===== src/rtl/branch_resolve.sv =====
// branch_resolve
//   Resolves the conditional branch sitting in the execute stage. Holds an
//   ID/EX record of the branch (valid, funct3, fetch prediction, alternate
//   PC), evaluates the condition against the forwarded operands, and issues
//   a single mispredict redirect to fetch even when EX is held for several
//   cycles. Also keeps saturating counts of resolved and mispredicted
//   branches.
//
//   Handshake: there is no valid/ready pair here. The ID/EX record advances
//   whenever ex_stall is low and holds while it is high; ex_branch_flush is a
//   one-cycle pulse that fetch must act on in the cycle it is seen.
//
// Ports
//   clk, rst_n          clock, asynchronous active-low reset
//   id_is_branch        decode-stage instruction is a conditional branch
//   id_funct3           decode-stage branch funct3
//   id_branch_taken     fetch prediction for the decode-stage branch
//   id_branch_nt_pc     alternate PC (the path fetch did not follow)
//   intrlock_bubble     interlock: bubble into EX instead of decode instr
//   ex_stall            execute stage held this cycle
//   ex_rs1_val/rs2_val  forwarded operands of the EX instruction
//   stat_clr            synchronous clear of the statistics counters
//   ex_branch_flush     mispredict redirect pulse
//   ex_branch_pc        redirect PC (alt_pc while a branch is valid, else 0)
//   ex_branch_taken     resolved outcome of the valid EX branch
//   ex_br_illegal       valid EX branch with reserved funct3 (010/011)
//   stat_br_cnt         resolved-branch count (saturating)
//   stat_mis_cnt        mispredict count (saturating)
module branch_resolve (
  input  logic        clk,
  input  logic        rst_n,
  input  logic        id_is_branch,
  input  logic [2:0]  id_funct3,
  input  logic        id_branch_taken,
  input  logic [31:0] id_branch_nt_pc,
  input  logic        intrlock_bubble,
  input  logic        ex_stall,
  input  logic [31:0] ex_rs1_val,
  input  logic [31:0] ex_rs2_val,
  input  logic        stat_clr,
  output logic        ex_branch_flush,
  output logic [31:0] ex_branch_pc,
  output logic        ex_branch_taken,
  output logic        ex_br_illegal,
  output logic [15:0] stat_br_cnt,
  output logic [15:0] stat_mis_cnt
);

  // PEND: the EX branch may still raise its redirect.
  // DONE: the redirect opportunity has been used while EX is held.
  typedef enum logic {
    ST_PEND = 1'b0,
    ST_DONE = 1'b1
  } state_t;

  state_t      state;
  logic        vld;
  logic [2:0]  funct3;
  logic        pred;
  logic [31:0] alt_pc;

  logic        cond;
  logic        illegal;
  logic        mispredict;
  logic        retire;

  // Branch condition over the full 32-bit operands.
  always_comb begin
    cond    = 1'b0;
    illegal = 1'b0;
    case (funct3)
      3'b000:  cond = (ex_rs1_val == ex_rs2_val);
      3'b001:  cond = (ex_rs1_val != ex_rs2_val);
      3'b100:  cond = ($signed(ex_rs1_val) <  $signed(ex_rs2_val));
      3'b101:  cond = ($signed(ex_rs1_val) >= $signed(ex_rs2_val));
      3'b110:  cond = (ex_rs1_val <  ex_rs2_val);
      3'b111:  cond = (ex_rs1_val >= ex_rs2_val);
      default: illegal = 1'b1;  // 010 / 011 are reserved
    endcase
  end

  assign mispredict      = (cond != pred);
  assign ex_branch_taken = vld & cond;
  assign ex_br_illegal   = vld & illegal;
  assign ex_branch_pc    = vld ? alt_pc : 32'd0;
  // Only the first EX cycle (PEND) may redirect; later held cycles are DONE.
  assign ex_branch_flush = vld & ~illegal & mispredict & (state == ST_PEND);
  // A legal branch leaves EX when the stage is not held.
  assign retire          = vld & ~illegal & ~ex_stall;

  // ID/EX record. The flush squashes the decode-stage instruction, and it
  // does so regardless of the interlock.
  always_ff @(posedge clk or negedge rst_n) begin
    if (!rst_n) begin
      vld    <= 1'b0;
      funct3 <= 3'b000;
      pred   <= 1'b0;
      alt_pc <= 32'd0;
    end else if (!ex_stall) begin
      vld    <= id_is_branch & ~ex_branch_flush & ~intrlock_bubble;
      funct3 <= id_funct3;
      pred   <= id_branch_taken;
      alt_pc <= id_branch_nt_pc;
    end
  end

  // Redirect-once tracker: every load re-arms it, a held valid branch
  // consumes it.
  always_ff @(posedge clk or negedge rst_n) begin
    if (!rst_n) begin
      state <= ST_PEND;
    end else if (!ex_stall) begin
      state <= ST_PEND;
    end else if (vld) begin
      state <= ST_DONE;
    end
  end

  // Statistics: clear wins over increment, both saturate at 0xFFFF.
  always_ff @(posedge clk or negedge rst_n) begin
    if (!rst_n) begin
      stat_br_cnt  <= 16'd0;
      stat_mis_cnt <= 16'd0;
    end else if (stat_clr) begin
      stat_br_cnt  <= 16'd0;
      stat_mis_cnt <= 16'd0;
    end else if (retire) begin
      if (stat_br_cnt != 16'hFFFF) begin
        stat_br_cnt <= stat_br_cnt + 16'd1;
      end
      if (mispredict && (stat_mis_cnt != 16'hFFFF)) begin
        stat_mis_cnt <= stat_mis_cnt + 16'd1;
      end
    end
  end

endmodule


===== config.mk =====
export PLATFORM = asap7
export DESIGN_NAME = branch_resolve
export DESIGN_NICKNAME = d
export VERILOG_FILES = /design/src/rtl/branch_resolve.sv
export SDC_FILE = /design/constraint.sdc
export NUM_CORES = 1
export LEC_CHECK = 0
export ABC_AREA = 0
export BUFFER_PORTS_ARGS = -buffer_cell BUFx2_ASAP7_75t_R
export CAP_MARGIN = 20
export CORE_ASPECT_RATIO = 0.6
export CORE_UTILIZATION = 52
export CORNER = BC
export DETAILED_ROUTE_END_ITERATION = 12
export GPL_TIMING_DRIVEN = 0
export PLACE_DENSITY = 0.87
export SETUP_SLACK_MARGIN = 40.0
export SYNTH_ARGS = -nofsm -noshare
export SYNTH_HDL_FRONTEND = slang
export SYNTH_SLANG_ARGS = --single-unit

===== constraint.sdc =====
# times in ps, capacitances in fF
create_clock -name clk -period 700 [get_ports clk]
set_input_delay 140 -clock clk [delete_from_list [all_inputs] [get_ports clk]]
set_output_delay 140 -clock clk [all_outputs]
set_load 0.5 [all_outputs]

==> metrics.md, run 1 <==
| Metric | Value |
|---|---|
| Status | completed |
| Row count | 33 |
| Reg2Reg Depth | 11 |
| Via/cell ratio | 6.94 |
| Xor-xnor portion of the synthesized cell area | 0.0852 |
| Gpl congestion | 0.604 |
| Initial DRC count | 115 |
| DRC errors left | 0 |
| #FFs+latches synth | 70 |
| Post-synthesis compound-gate area fraction | 0.213 |
| Post-synthesis cell area | 73.9 um2 |
| Sw Pwr | 129 uW |
| WHS Path Cells | 1 |
| Post-CTS setup buffers | 0 |
| Total clock sinks | 70 |
| Avg WL per Cell | 2.01 um |
| Worst r2r dst | stat_mis_cnt[9] |
| Post-synthesis adder-cell area fraction | 0.0284 |
| Largest family of logic cells by synthesized area | simple AND/OR/NAND/NOR gates |
| Hold_buf cts | 0 |
| Setup ws final | 140 ps |
| Slew Limit Fails | 0 |
| Die Span X | 17.4 um |
| Critical Path Start Type | input port |
| Resize count post-CTS | 0 |
| Tcrit/Tclk final | 0.800 |
| Critical path peak fanout | 8 |
| Setup violators final | 0 |
| Hold_sp | alt_pc[8] |
| Ys Warns | 1 |
| Async S/R FF share, synth | 1.00 |
| Required @ worst endpoint | 560 ps |
| Slew @ Worst Pin | 250 ps |
| Setup CP Type | input port to output port |
| Post-Route WL | 1760 um |
| RSZ-0062 raised after global routing | no |
| DP Worst Slack | 140 ps |
| Clock Path Buffers | 2 |
| CTS Root Cell | BUFx4 |
| Sw frac | 0.380 |
| Clock power share | 0.295 |
| Minimum clock period | 560 ps |
| Via count | 6069 |
| Logic pwr share | 0.353 |
| Die Area | 195 um2 |
| Largest net degree at the start of global routing | 71 |
| Register area | 26.5 um2 |
| Area occupied by multi-input gates | 42.6 um2 |
| Vias in the first global route | 5909 |
| Starting Density | 0.541 |
| Worst-skew pair later-pin latency | 47 ps |
| Pint | 210 uW |
| Static Leak | 0.0488 uW |
| R2R Setup Slk | 348 ps |
| Seq pwr share | 0.352 |
| Relative slew slack | 0.218 |
| Placeable Area | 137 um2 |
| Simple-Gate Fraction of Synth Area | 0.249 |
| Filler cell count | 749 |
| Hold endpoint | alt_pc[8] |
| Fin Setup TNS | 0 ps |
| CTS tree | done |
| Total track usage | 0.111 |
| First drt pass iteration count | 3 |
| Post-route ant nets | 0 |
| Total gr overflow | 0 |
| Final design utilization | 0.680 |
| Num CTS Buffers | 9 |
| Primary FF master, synth | DFFASRHQNx1 |
| Share of cells above drive strength 1 | 0.412 |
| Post-DP HPWL | 1460 um |
| Worst Clk Skew | 2.57 ps |
| First-pass GRT wire length | 2820 um |
| Chip height | 11.2 um |
| Hold WC Path Type | flip-flop to flip-flop |
| VDD IR-drop max | 0.998 mV |
| Setup crit end kind | output port |
| Yosys cell types | 41 |
| Area Growth Syn to Fin | 25.7% |
| Mapped Cells | 553 |
| # H-tree levels | 3 |
| # IOs | 173 |
| Worst-path clk slew | 19 ps |
| PD cells | 3650 nW/um2 |
| IO Port Bufs | 171 |
| Post-Syn Area per Cell | 0.134 um2 |
| N_diodes | 0 |
| Fmax | 1780 MHz |
| NumNets Final | 910 |
| Sequential fraction of the synthesis area | 0.359 |
| Origin of the critical flop-to-flop path | stat_mis_cnt[1] |
| Endpoints failing hold | 0 |
| Max-cap viol count | 0 |
| Arrival @ worst endpoint | 420 ps |
==> placed cells by master, fill, tap and decap left out, types with 4 or more instances in the layout <==
cell type | Yosys | final
AND2x2 | 18 | 18
AO221x1 | 4 | 4
XNOR2x2 | 23 | 23
AO22x1 | 5 | 5
OR2x2 | 12 | 12
BUFx4 | 1 | 10
AO31x2 | 6 | 6
AO21x1 | 25 | 25
OA211x2 | 18 | 18
AND4x2 | 4 | 4
OAI21x1 | 50 | 50
XOR2x2 | 13 | 13
OR5x1 | 5 | 5
OR4x1 | 7 | 7
DFFASRHQNx1 | 70 | 70
NOR2x1 | 46 | 46
AO32x1 | 4 | 4
AND3x1 | 21 | 21
BUFx2 | 13 | 185
TIEHIx1 | 1 | 70
MAJx2 | 16 | 16
OA21x2 | 8 | 8
INVx1 | 76 | 76
AOI21x1 | 6 | 6
NAND2x1 | 60 | 60
OR3x1 | 17 | 17
==> stage by stage <==
stage,std cells,area [um2],power (uW),hold slack [ps]
CTS,875,92.9,340,38.7
global placement,859,91.3,239,38.1
floorplan,622,76.9,202,37.2
detailed placement,859,91.3,242,38.5
global route,875,92.9,351,39.7
finish,875,92.9,339,38.6
==> synthesized netlist by cell type (13+ instances only) <==
cell type | n | share of area
AO21x1 | 25 | 0.030
AND2x2 | 18 | 0.021
MAJx2 | 16 | 0.028
BUFx2 | 13 | 0.013
DFFASRHQNx1 | 70 | 0.36
INVx1 | 76 | 0.045
OAI21x1 | 50 | 0.079
NOR2x1 | 46 | 0.054
XOR2x2 | 13 | 0.028
OA211x2 | 18 | 0.028
AND3x1 | 21 | 0.025
XNOR2x2 | 23 | 0.050
OR3x1 | 17 | 0.020
NAND2x1 | 60 | 0.071
==> state kept, by name, indices dropped and copies added, names as in the netlist <==
register      flops
vld               1
alt_pc           32
state             1
stat_mis_cnt     16
pred              1
funct3            3
stat_br_cnt      16
==> cell families after synthesis <==
group | after synthesis
adder cells (fa/ha/maj) | 16
flip-flops | 70
AO/OA/AOI/OAI | 132
other | 1
buffers and inverters | 93
XOR/XNOR | 39
AND/OR/NAND/NOR | 202
==> worst max path at each step <==
stage	slack, ps	cells after the start	to	start
6_report	140	13	ex_branch_flush	ex_rs2_val[30]
2_1_floorplan	179	11	ex_branch_flush	ex_rs1_val[12]
3_3_place_gp	142	13	ex_branch_flush	ex_rs2_val[30]
5_1_grt	132	13	ex_branch_flush	ex_rs2_val[30]
3_5_place_dp	140	13	ex_branch_flush	ex_rs2_val[30]
4_1_cts	140	13	ex_branch_flush	ex_rs2_val[30]
==> final cells by class <==
cell class,count,share of cell area
Clock inverter,5,0.00440
Buffer,17,0.0154
Tie cell,70,0.0330
Multi-Input combinational cell,389,0.458
Inverter,76,0.0358
Clock buffer,11,0.0126
Tap cell,66,0.0207
Timing Repair Buffer,171,0.134
Sequential cell,70,0.286
==> worst max-delay path, cell delays in order <==
cell and delay [ps]:
BUFx2 15, XNOR2x1 21, AND3x2 28, AND4x2 29, AND2x4 16, AND3x2 23, AND4x2 28, XNOR2x1 16
AND3x1 19, AO21x2 15, XNOR2x2 35, AND3x1 17, BUFx2 13
==> per-layer routing <==
metal,wire length (um),part of all wire,global-route usage
M7,0,0,0
M6,0,0,0
M5,90,0.051,0.0313
M4,244,0.14,0.0588
M3,803,0.46,0.209
M2,625,0.35,0.247
==> power groups by stage <==
| stage | Combinational (uW) | Clock, uW | Sequential [uW] |
|---|---|---|---|
| floorplan | 80.6 | 0 | 121 |
| global placement | 117 | 0 | 122 |
| detailed placement | 119 | 0 | 122 |
| CTS | 120 | 101 | 120 |
| global route | 125 | 105 | 120 |
| finish | 120 | 100 | 120 |
No activity file was read; power rests on OpenSTA's default activity.
==> run 2: changes to the inputs <==
Settings changed: ABC_AREA 0 to 1, PLACE_DENSITY 0.87 to 0.85.
Clock period 700 ps to 530 ps, I/O delays scaled along.
==> run 2 against run 1 <==
Net effect:
- first-iteration DRC count is 53% higher
- power is 36% higher
- routed wire length is 2.9% higher
- critical endpoint unchanged
- largest power group is now combinational logic
==> metrics.md, run 2 <==
| Metric | Value |
|---|---|
| Filler cell count | 937 (+25%) |
| Via count | 6696 (+10%) |
| First-pass GRT wire length | 2980 um (+5.7%) |
| Post-Syn Area per Cell | 0.124 um2 (-7.1%) |
| Top cells by count, synth | NOR2x1, INVx1, NAND2x1 |
| Initial DRC count | 176 (+53%) |
| Share of cells above drive strength 1 | 0.331 (-0.0807) |
| Hold_sp | stat_br_cnt[15] |
| Worst-skew pair later-pin latency | 48 ps (about the same) |
| Post-CTS setup buffers | 0 (unchanged) |
| Arrival @ worst endpoint | 319 ps (-101 ps) |
| PD cells | 4260 nW/um2 (+17%) |
| Max-cap viol count | 0 (unchanged) |
| Largest regs | alt_pc x32, stat_br_cnt x16, stat_mis_cnt x16 |
| Total track usage | 0.0981 (-0.0127) |
| Yosys cell types | 35 (-15%) |
| First drt pass iteration count | 3 (unchanged) |
| Post-DP HPWL | 1520 um (+4.0%) |
| Async S/R FF share, synth | 1.00 (unchanged) |
| Static Leak | 0.0574 uW (+18%) |
| N_diodes | 0 (unchanged) |
| VDD IR-drop max | 2.27 mV (+130%) |
| Setup crit end kind | output port |
| Die Area | 228 um2 (+17%) |
| Worst Clk Skew | 3.08 ps (+0.516 ps) |
| Max reg flops | 32 (unchanged) |
| Slew Limit Fails | 0 (unchanged) |
| Hold WC Path Type | flip-flop to flip-flop |
| Vias in the first global route | 6391 (+8.2%) |
| Slew @ Worst Pin | 271 ps (+20.5 ps) |
| RSZ-0062 raised after global routing | no |
| Placeable Area | 168 um2 (+23%) |
| Starting Density | 0.528 (-0.0124) |
| Origin of the critical flop-to-flop path | stat_mis_cnt[1] |
| M2 wire length | 716 um (+15%) |
| Dpl cells | 1028 (+20%) |
| Resize count post-CTS | 0 (unchanged) |
| Via/cell ratio | 6.41 (-7.5%) |
| Fin Setup TNS | 0 ps (unchanged) |
| Area Growth Syn to Fin | 21.9% |
| Dominant cell type by area after synthesis | DFFASRHQNx1 |
| Biggest register | alt_pc |
| Gpl congestion | 0.556 (-8.0%) |
| Most common cell in the netlist | NOR2x1 |
| Worst-path clk slew | 19 ps (about the same) |
| # IOs | 173 (unchanged) |
| Total clock sinks | 70 (unchanged) |
| Relative slew slack | 0.153 (-0.0641) |
| Fmax | 2350 MHz |
| Critical Path Start Type | input port |
| Reg2Reg Depth | 13 (+2) |
| Commonest non-fill, non-tap cell in the layout | BUFx2 |
| M3 Wirelength | 783 um (-2.5%) |
| Chip height | 12.1 um (+7.8%) |
| Most frequent cells in the layout | BUFx2, NOR2x1, INVx1, NAND2x1 |
| Share of the synthesized area in the top cell type | 0.299 (-0.0598) |
| Post-route ant nets | 0 (unchanged) |
| Setup violators final | 0 (unchanged) |
| Finished Layout Cells | 1044 (+19%) |
| CTS tree | done |
| Top post-synthesis cells by area | DFFASRHQNx1, NOR2x1, NAND2x1 |
| R2R Setup Slk | 214 ps (-133 ps) |
| Minimum clock period | 425 ps |
| Hold_buf cts | 0 (unchanged) |
| Post-Route WL | 1820 um (+2.9%) |
| Total gr overflow | 0 (unchanged) |
| M4 wire length | 255 um (+4.5%) |
| # H-tree levels | 3 (unchanged) |
| Required @ worst endpoint | 424 ps (-136 ps) |
| #FFs+latches synth | 70 (unchanged) |
| CTS Root Cell | BUFx4 |
| Die Span X | 18.9 um (+8.4%) |
| Clock Path Buffers | 2 (unchanged) |
| Hold endpoint | stat_br_cnt[15] |
| Critical path peak fanout | 4 (-4) |
| Post-synthesis cell area | 88.6 um2 (+20%) |
| NumNets Final | 1071 (+18%) |
| Ys Warns | 1 (unchanged) |
| DRC errors left | 0 (unchanged) |
| Num CTS Buffers | 9 (unchanged) |
| Row count | 37 (+12%) |
| Sequential fraction of the synthesis area | 0.299 (-0.0598) |
| Avg WL per Cell | 1.74 um (-14%) |
| Primary FF master, synth | DFFASRHQNx1 |
| Mapped Cells | 714 (+29%) |
| Largest net degree at the start of global routing | 71 (unchanged) |
| Worst r2r dst | stat_mis_cnt[10] |
| IO Port Bufs | 171 (unchanged) |
| Status | completed |
| WHS Path Cells | 1 (unchanged) |
| Setup CP Type | input port to output port |
| Tcrit/Tclk final | 0.802 |
| Endpoints failing hold | 0 (unchanged) |
-- run 2: how the worst max path moves through the flow --
| stage | from | to | slack, ps | depth (start not counted) |
|---|---|---|---|---|
| 3_3_place_gp | ex_rs1_val[22] | ex_branch_flush | 107 | 16 |
| 6_report | ex_rs1_val[22] | ex_branch_flush | 105 | 16 |
| 5_1_grt | ex_rs1_val[22] | ex_branch_flush | 92 | 16 |
| 4_1_cts | ex_rs1_val[22] | ex_branch_flush | 105 | 16 |
| 2_1_floorplan | ex_rs1_val[28] | ex_branch_flush | 152 | 12 |
| 3_5_place_dp | ex_rs1_val[22] | ex_branch_flush | 105 | 16 |
-- run 2: logic make-up after synthesis --
logic type,Yosys count,synth area share
other,1,0.000493
AND/OR/NAND/NOR,301,0.340
adder cells (fa/ha/maj),2,0.00296
AO/OA/AOI/OAI,161,0.196
XOR/XNOR,45,0.0824
buffers and inverters,134,0.0789
flip-flops,70,0.299
-- run 2: area by class of cell --
type                    instances  area (um2)  share of cell area
inverters                     113        5.13              0.0475
clock buffers                  10       0.991             0.00918
plain buffers                  21        1.87              0.0173
repair buffers                171        12.5               0.115
multi-input cells             509        55.1               0.510
clock inverters                 6       0.744             0.00688
well taps                      74        2.16              0.0200
flip-flops and latches         70        26.5               0.246
tie cells                      70        3.06              0.0283
-- run 2: routing by layer --
| metal | GRT usage | vias to the layer above | share of wire |
|---|---|---|---|
| M1 | - | 2659 | - |
| M2 | 0.237 | 3512 | 0.39 |
| M3 | 0.177 | 431 | 0.43 |
| M4 | 0.0494 | 94 | 0.14 |
| M5 | 0.0202 | 0 | 0.033 |
| M6 | 0 | 0 | 0 |
| M7 | 0 | - | 0 |
-- run 2: critical path, stage by stage --
cell,delay [ps]
BUFx2,15
INVx2,8
NAND2x2,10
NAND2x2,12
NOR2x2,10
NAND2x1,16
NOR2x1,16
NAND2x2,12
INVx2,10
NAND2x2,14
NOR2x1,11
AOI21x1,12
AOI21x1,12
NAND3x1,20
AOI21x1,13
BUFx2,17
-- run 2: where the power goes --
part | switching [uW] | leakage [uW] | internal (uW)
Sequential | 9.37 | 0.00757 | 145
Combinational | 101 | 0.0487 | 75.1
Clock | 79.5 | 0.00113 | 50.5
Total | 189 | 0.0574 | 271
-- run 2: stage by stage --
step	hold WS, ps	setup slack, ps	utilization	power, uW	instance area (um2)
finish	40.7	105	0.644	460	108
global route	41.2	92.0	0.644	477	108
CTS	40.2	105	0.644	462	108
detailed placement	39.9	105	0.634	334	106
global placement	39.8	107	0.634	332	106
floorplan	38.1	152	-	287	91.7
==> run 3: changes to the inputs <==
Clock period 530 ps to 404 ps, I/O delays scaled along.
==> run 3 against run 2 <==
Net effect:
- combinational power is 38% higher
- worst setup slack worse by 60 ps
- highest routed layer unchanged
- hold slack better by 0.074 ps
- count of clock-buffer cells in the layout stayed put
- register-to-register slack worse by 130 ps
- flip-flop and latch count stayed put
- cell area is 2.3% higher
- first-iteration DRC count is 19% lower
- critical path depth is 2 lower
==> metrics.md, run 3 (synthesized netlist as in run 2, its figures left out) <==
| Metric | Value |
|---|---|
| NumNets Final | 1089 (+1.7%) |
| Design area | 111 um2 (+2.3%) |
| Arrival @ worst endpoint | 278 ps (-41 ps) |
| Placeable Area | 168 um2 (unchanged) |
| Critical path peak fanout | 3 (-1) |
| Share of cells above drive strength 1 | 0.350 (+0.0193) |
| Worst-skew pair later-pin latency | 48 ps (about the same) |
| Minimum clock period | 359 ps |
| CTS Root Cell | BUFx4 |
| Chip height | 12.1 um (unchanged) |
| WHS Path Cells | 1 (unchanged) |
| Setup crit end kind | output port |
| Pint | 364 uW (+34%) |
| Origin of the critical flop-to-flop path | stat_mis_cnt[1] |
| Filler cell count | 915 (-2.3%) |
| Hold_sp | stat_br_cnt[15] |
| Max-cap viol count | 0 (unchanged) |
| Num CTS Buffers | 9 (unchanged) |
| DP Worst Slack | 29.6 ps (-75.6 ps) |
| Hold WC Path Type | flip-flop to flip-flop |
| R2R Setup Slk | 88 ps (-126 ps) |
| VDD IR-drop max | 2.99 mV (+32%) |
| # H-tree levels | 3 (unchanged) |
| # IOs | 173 (unchanged) |
| Initial DRC count | 143 (-19%) |
| Relative slew slack | 0.204 (+0.0502) |
| M2 wire length | 726 um (+1.4%) |
| Static Leak | 0.0602 uW (+4.9%) |
| Via count | 6826 (+1.9%) |
| N_diodes | 0 (unchanged) |
| Sw Pwr | 253 uW (+33%) |
| Gpl congestion | 0.556 (unchanged) |
| Setup violators final | 0 (unchanged) |
| DP Area | 106 um2 (unchanged) |
| IO Port Bufs | 171 (unchanged) |
| Total clock sinks | 70 (unchanged) |
| Die Span X | 18.9 um (unchanged) |
| Slew @ Worst Pin | 255 ps (-16.1 ps) |
| Setup ws final | 45.4 ps (-59.6 ps) |
| Post-DP HPWL | 1520 um (unchanged) |
| First drt pass iteration count | 3 (unchanged) |
| Largest net degree at the start of global routing | 71 (unchanged) |
| Hold endpoint | stat_br_cnt[15] |
| Worst r2r dst | stat_mis_cnt[10] |
| Setup CP Type | input port to output port |
| M3 Wirelength | 808 um (+3.2%) |
| Top layer in use | M5 |
| Hold_buf cts | 0 (unchanged) |
| Status | completed |
| Required @ worst endpoint | 323 ps (-101 ps) |
| M4 wire length | 256 um (+0.39%) |
| Finished Layout Cells | 1062 (+1.7%) |
| Biggest register | alt_pc |
| Via/cell ratio | 6.43 (+0.21%) |
| Worst Clk Skew | 3.30 ps (+0.218 ps) |
| Area Growth Syn to Fin | 24.7% |
| Reg2Reg Depth | 13 (unchanged) |
| Row count | 37 (unchanged) |
| Slew Limit Fails | 0 (unchanged) |
| First-pass GRT wire length | 2990 um (+0.44%) |
| Dpl cells | 1028 (unchanged) |
| Clock power share | 0.277 (-0.006) |
| DRC errors left | 0 (unchanged) |
| Max reg flops | 32 (unchanged) |
| Logic pwr share | 0.395 (+0.013) |
| PD cells | 5580 nW/um2 (+31%) |
| Seq pwr share | 0.328 (-0.007) |
| Critical Path Start Type | input port |
| Post-Route WL | 1850 um (+2.1%) |
| Clock Path Buffers | 2 (unchanged) |
| Commonest non-fill, non-tap cell in the layout | BUFx2 |
| Worst-path clk slew | 19 ps (about the same) |
| Total track usage | 0.0986 (+0.000456) |
| Endpoints failing hold | 0 (unchanged) |
| Tcrit/Tclk final | 0.888 |
| RSZ-0062 raised after global routing | yes |
| Avg WL per Cell | 1.74 um (+0.36%) |
| Largest regs | alt_pc x32, stat_br_cnt x16, stat_mis_cnt x16 |
| Fmax | 2790 MHz |
| CTS tree | done |
| Total power | 616 uW (+34%) |
| Total gr overflow | 0 (unchanged) |
| Post-route ant nets | 0 (unchanged) |
| Die Area | 228 um2 (unchanged) |
| Sw frac | 0.410 (-0.00207) |
| Most frequent cells in the layout | BUFx2, NOR2x1, INVx1, DFFASRHQNx1, TIEHIx1 |
| Vias in the first global route | 6432 (+0.64%) |
| Starting Density | 0.528 (unchanged) |
| Fin Setup TNS | 0 ps (unchanged) |
[run 3: changes by cell type in the layout (fill, tap and decap cells not counted), sizes merged]
cell,before,now
BUF,202,220
[run 3: per-layer routing]
metal,global-route usage,vias to the layer above
M7,0,-
M6,0,0
M5,0.0202,0
M4,0.0496,94
M3,0.179,435
M2,0.237,3601
M1,-,2696
[run 3: timing repair]
action | in CTS | in global routing
pin swaps | 15 | 35
setup buffers | 7 | 11
endpoints found under the setup margin | 1 | 1
resized for setup | 3 | 27
hold endpoints to repair | 0 | 0
[run 3: area by class of cell]
cell class              count  area [um2]  share of cell area
flip-flops and latches     70        26.5               0.240
well taps                  74        2.16              0.0195
clock buffers              10       0.991             0.00897
plain buffers              21        1.87              0.0169
clock inverters             6       0.744             0.00673
repair buffers            189        14.6               0.132
tie cells                  70        3.06              0.0277
inverters                 113        5.18              0.0468
multi-input cells         509        55.4               0.501
[run 3: critical path, cell delays in order]
cell and delay (ps):
BUFx2 14, XOR2x1 22, INVx2 10, NAND2x1 13, NOR2x2 14, NAND2x2 14, NOR2x1 15, NAND2x2 14
BUFx3 16, AOI21x1 9, AOI21x1 14, NAND3x1 12, AOI21x1 12, BUFx3 14
[run 3: per-stage QoR]
stage | hold WS (ps) | utilization
2_1_floorplan | 38.1 | -
3_3_place_gp | 39.8 | 0.634
3_5_place_dp | 39.9 | 0.634
4_1_cts | 40.2 | 0.648
5_1_grt | 40.2 | 0.659
6_report | 40.8 | 0.659
[run 3: worst max-delay path by stage]
stage	depth (start not counted)	startpoint	slack, ps	end
after global placement	16	ex_rs1_val[22]	31	ex_branch_flush
after floorplan	12	ex_rs1_val[28]	76	ex_branch_flush
after detailed placement	16	ex_rs1_val[22]	30	ex_branch_flush
after global routing	14	ex_rs2_val[14]	37	ex_branch_flush
after CTS	16	ex_rs2_val[19]	40	ex_branch_flush
final	14	ex_rs1_val[15]	45	ex_branch_flush
[run 3: power by group through the flow]
stage	clock network (uW)	registers, uW	logic, uW
after detailed placement	0	207	231
after global routing	181	203	255
after floorplan	0	206	171
after global placement	0	207	229
after CTS	172	202	235
final	171	202	243
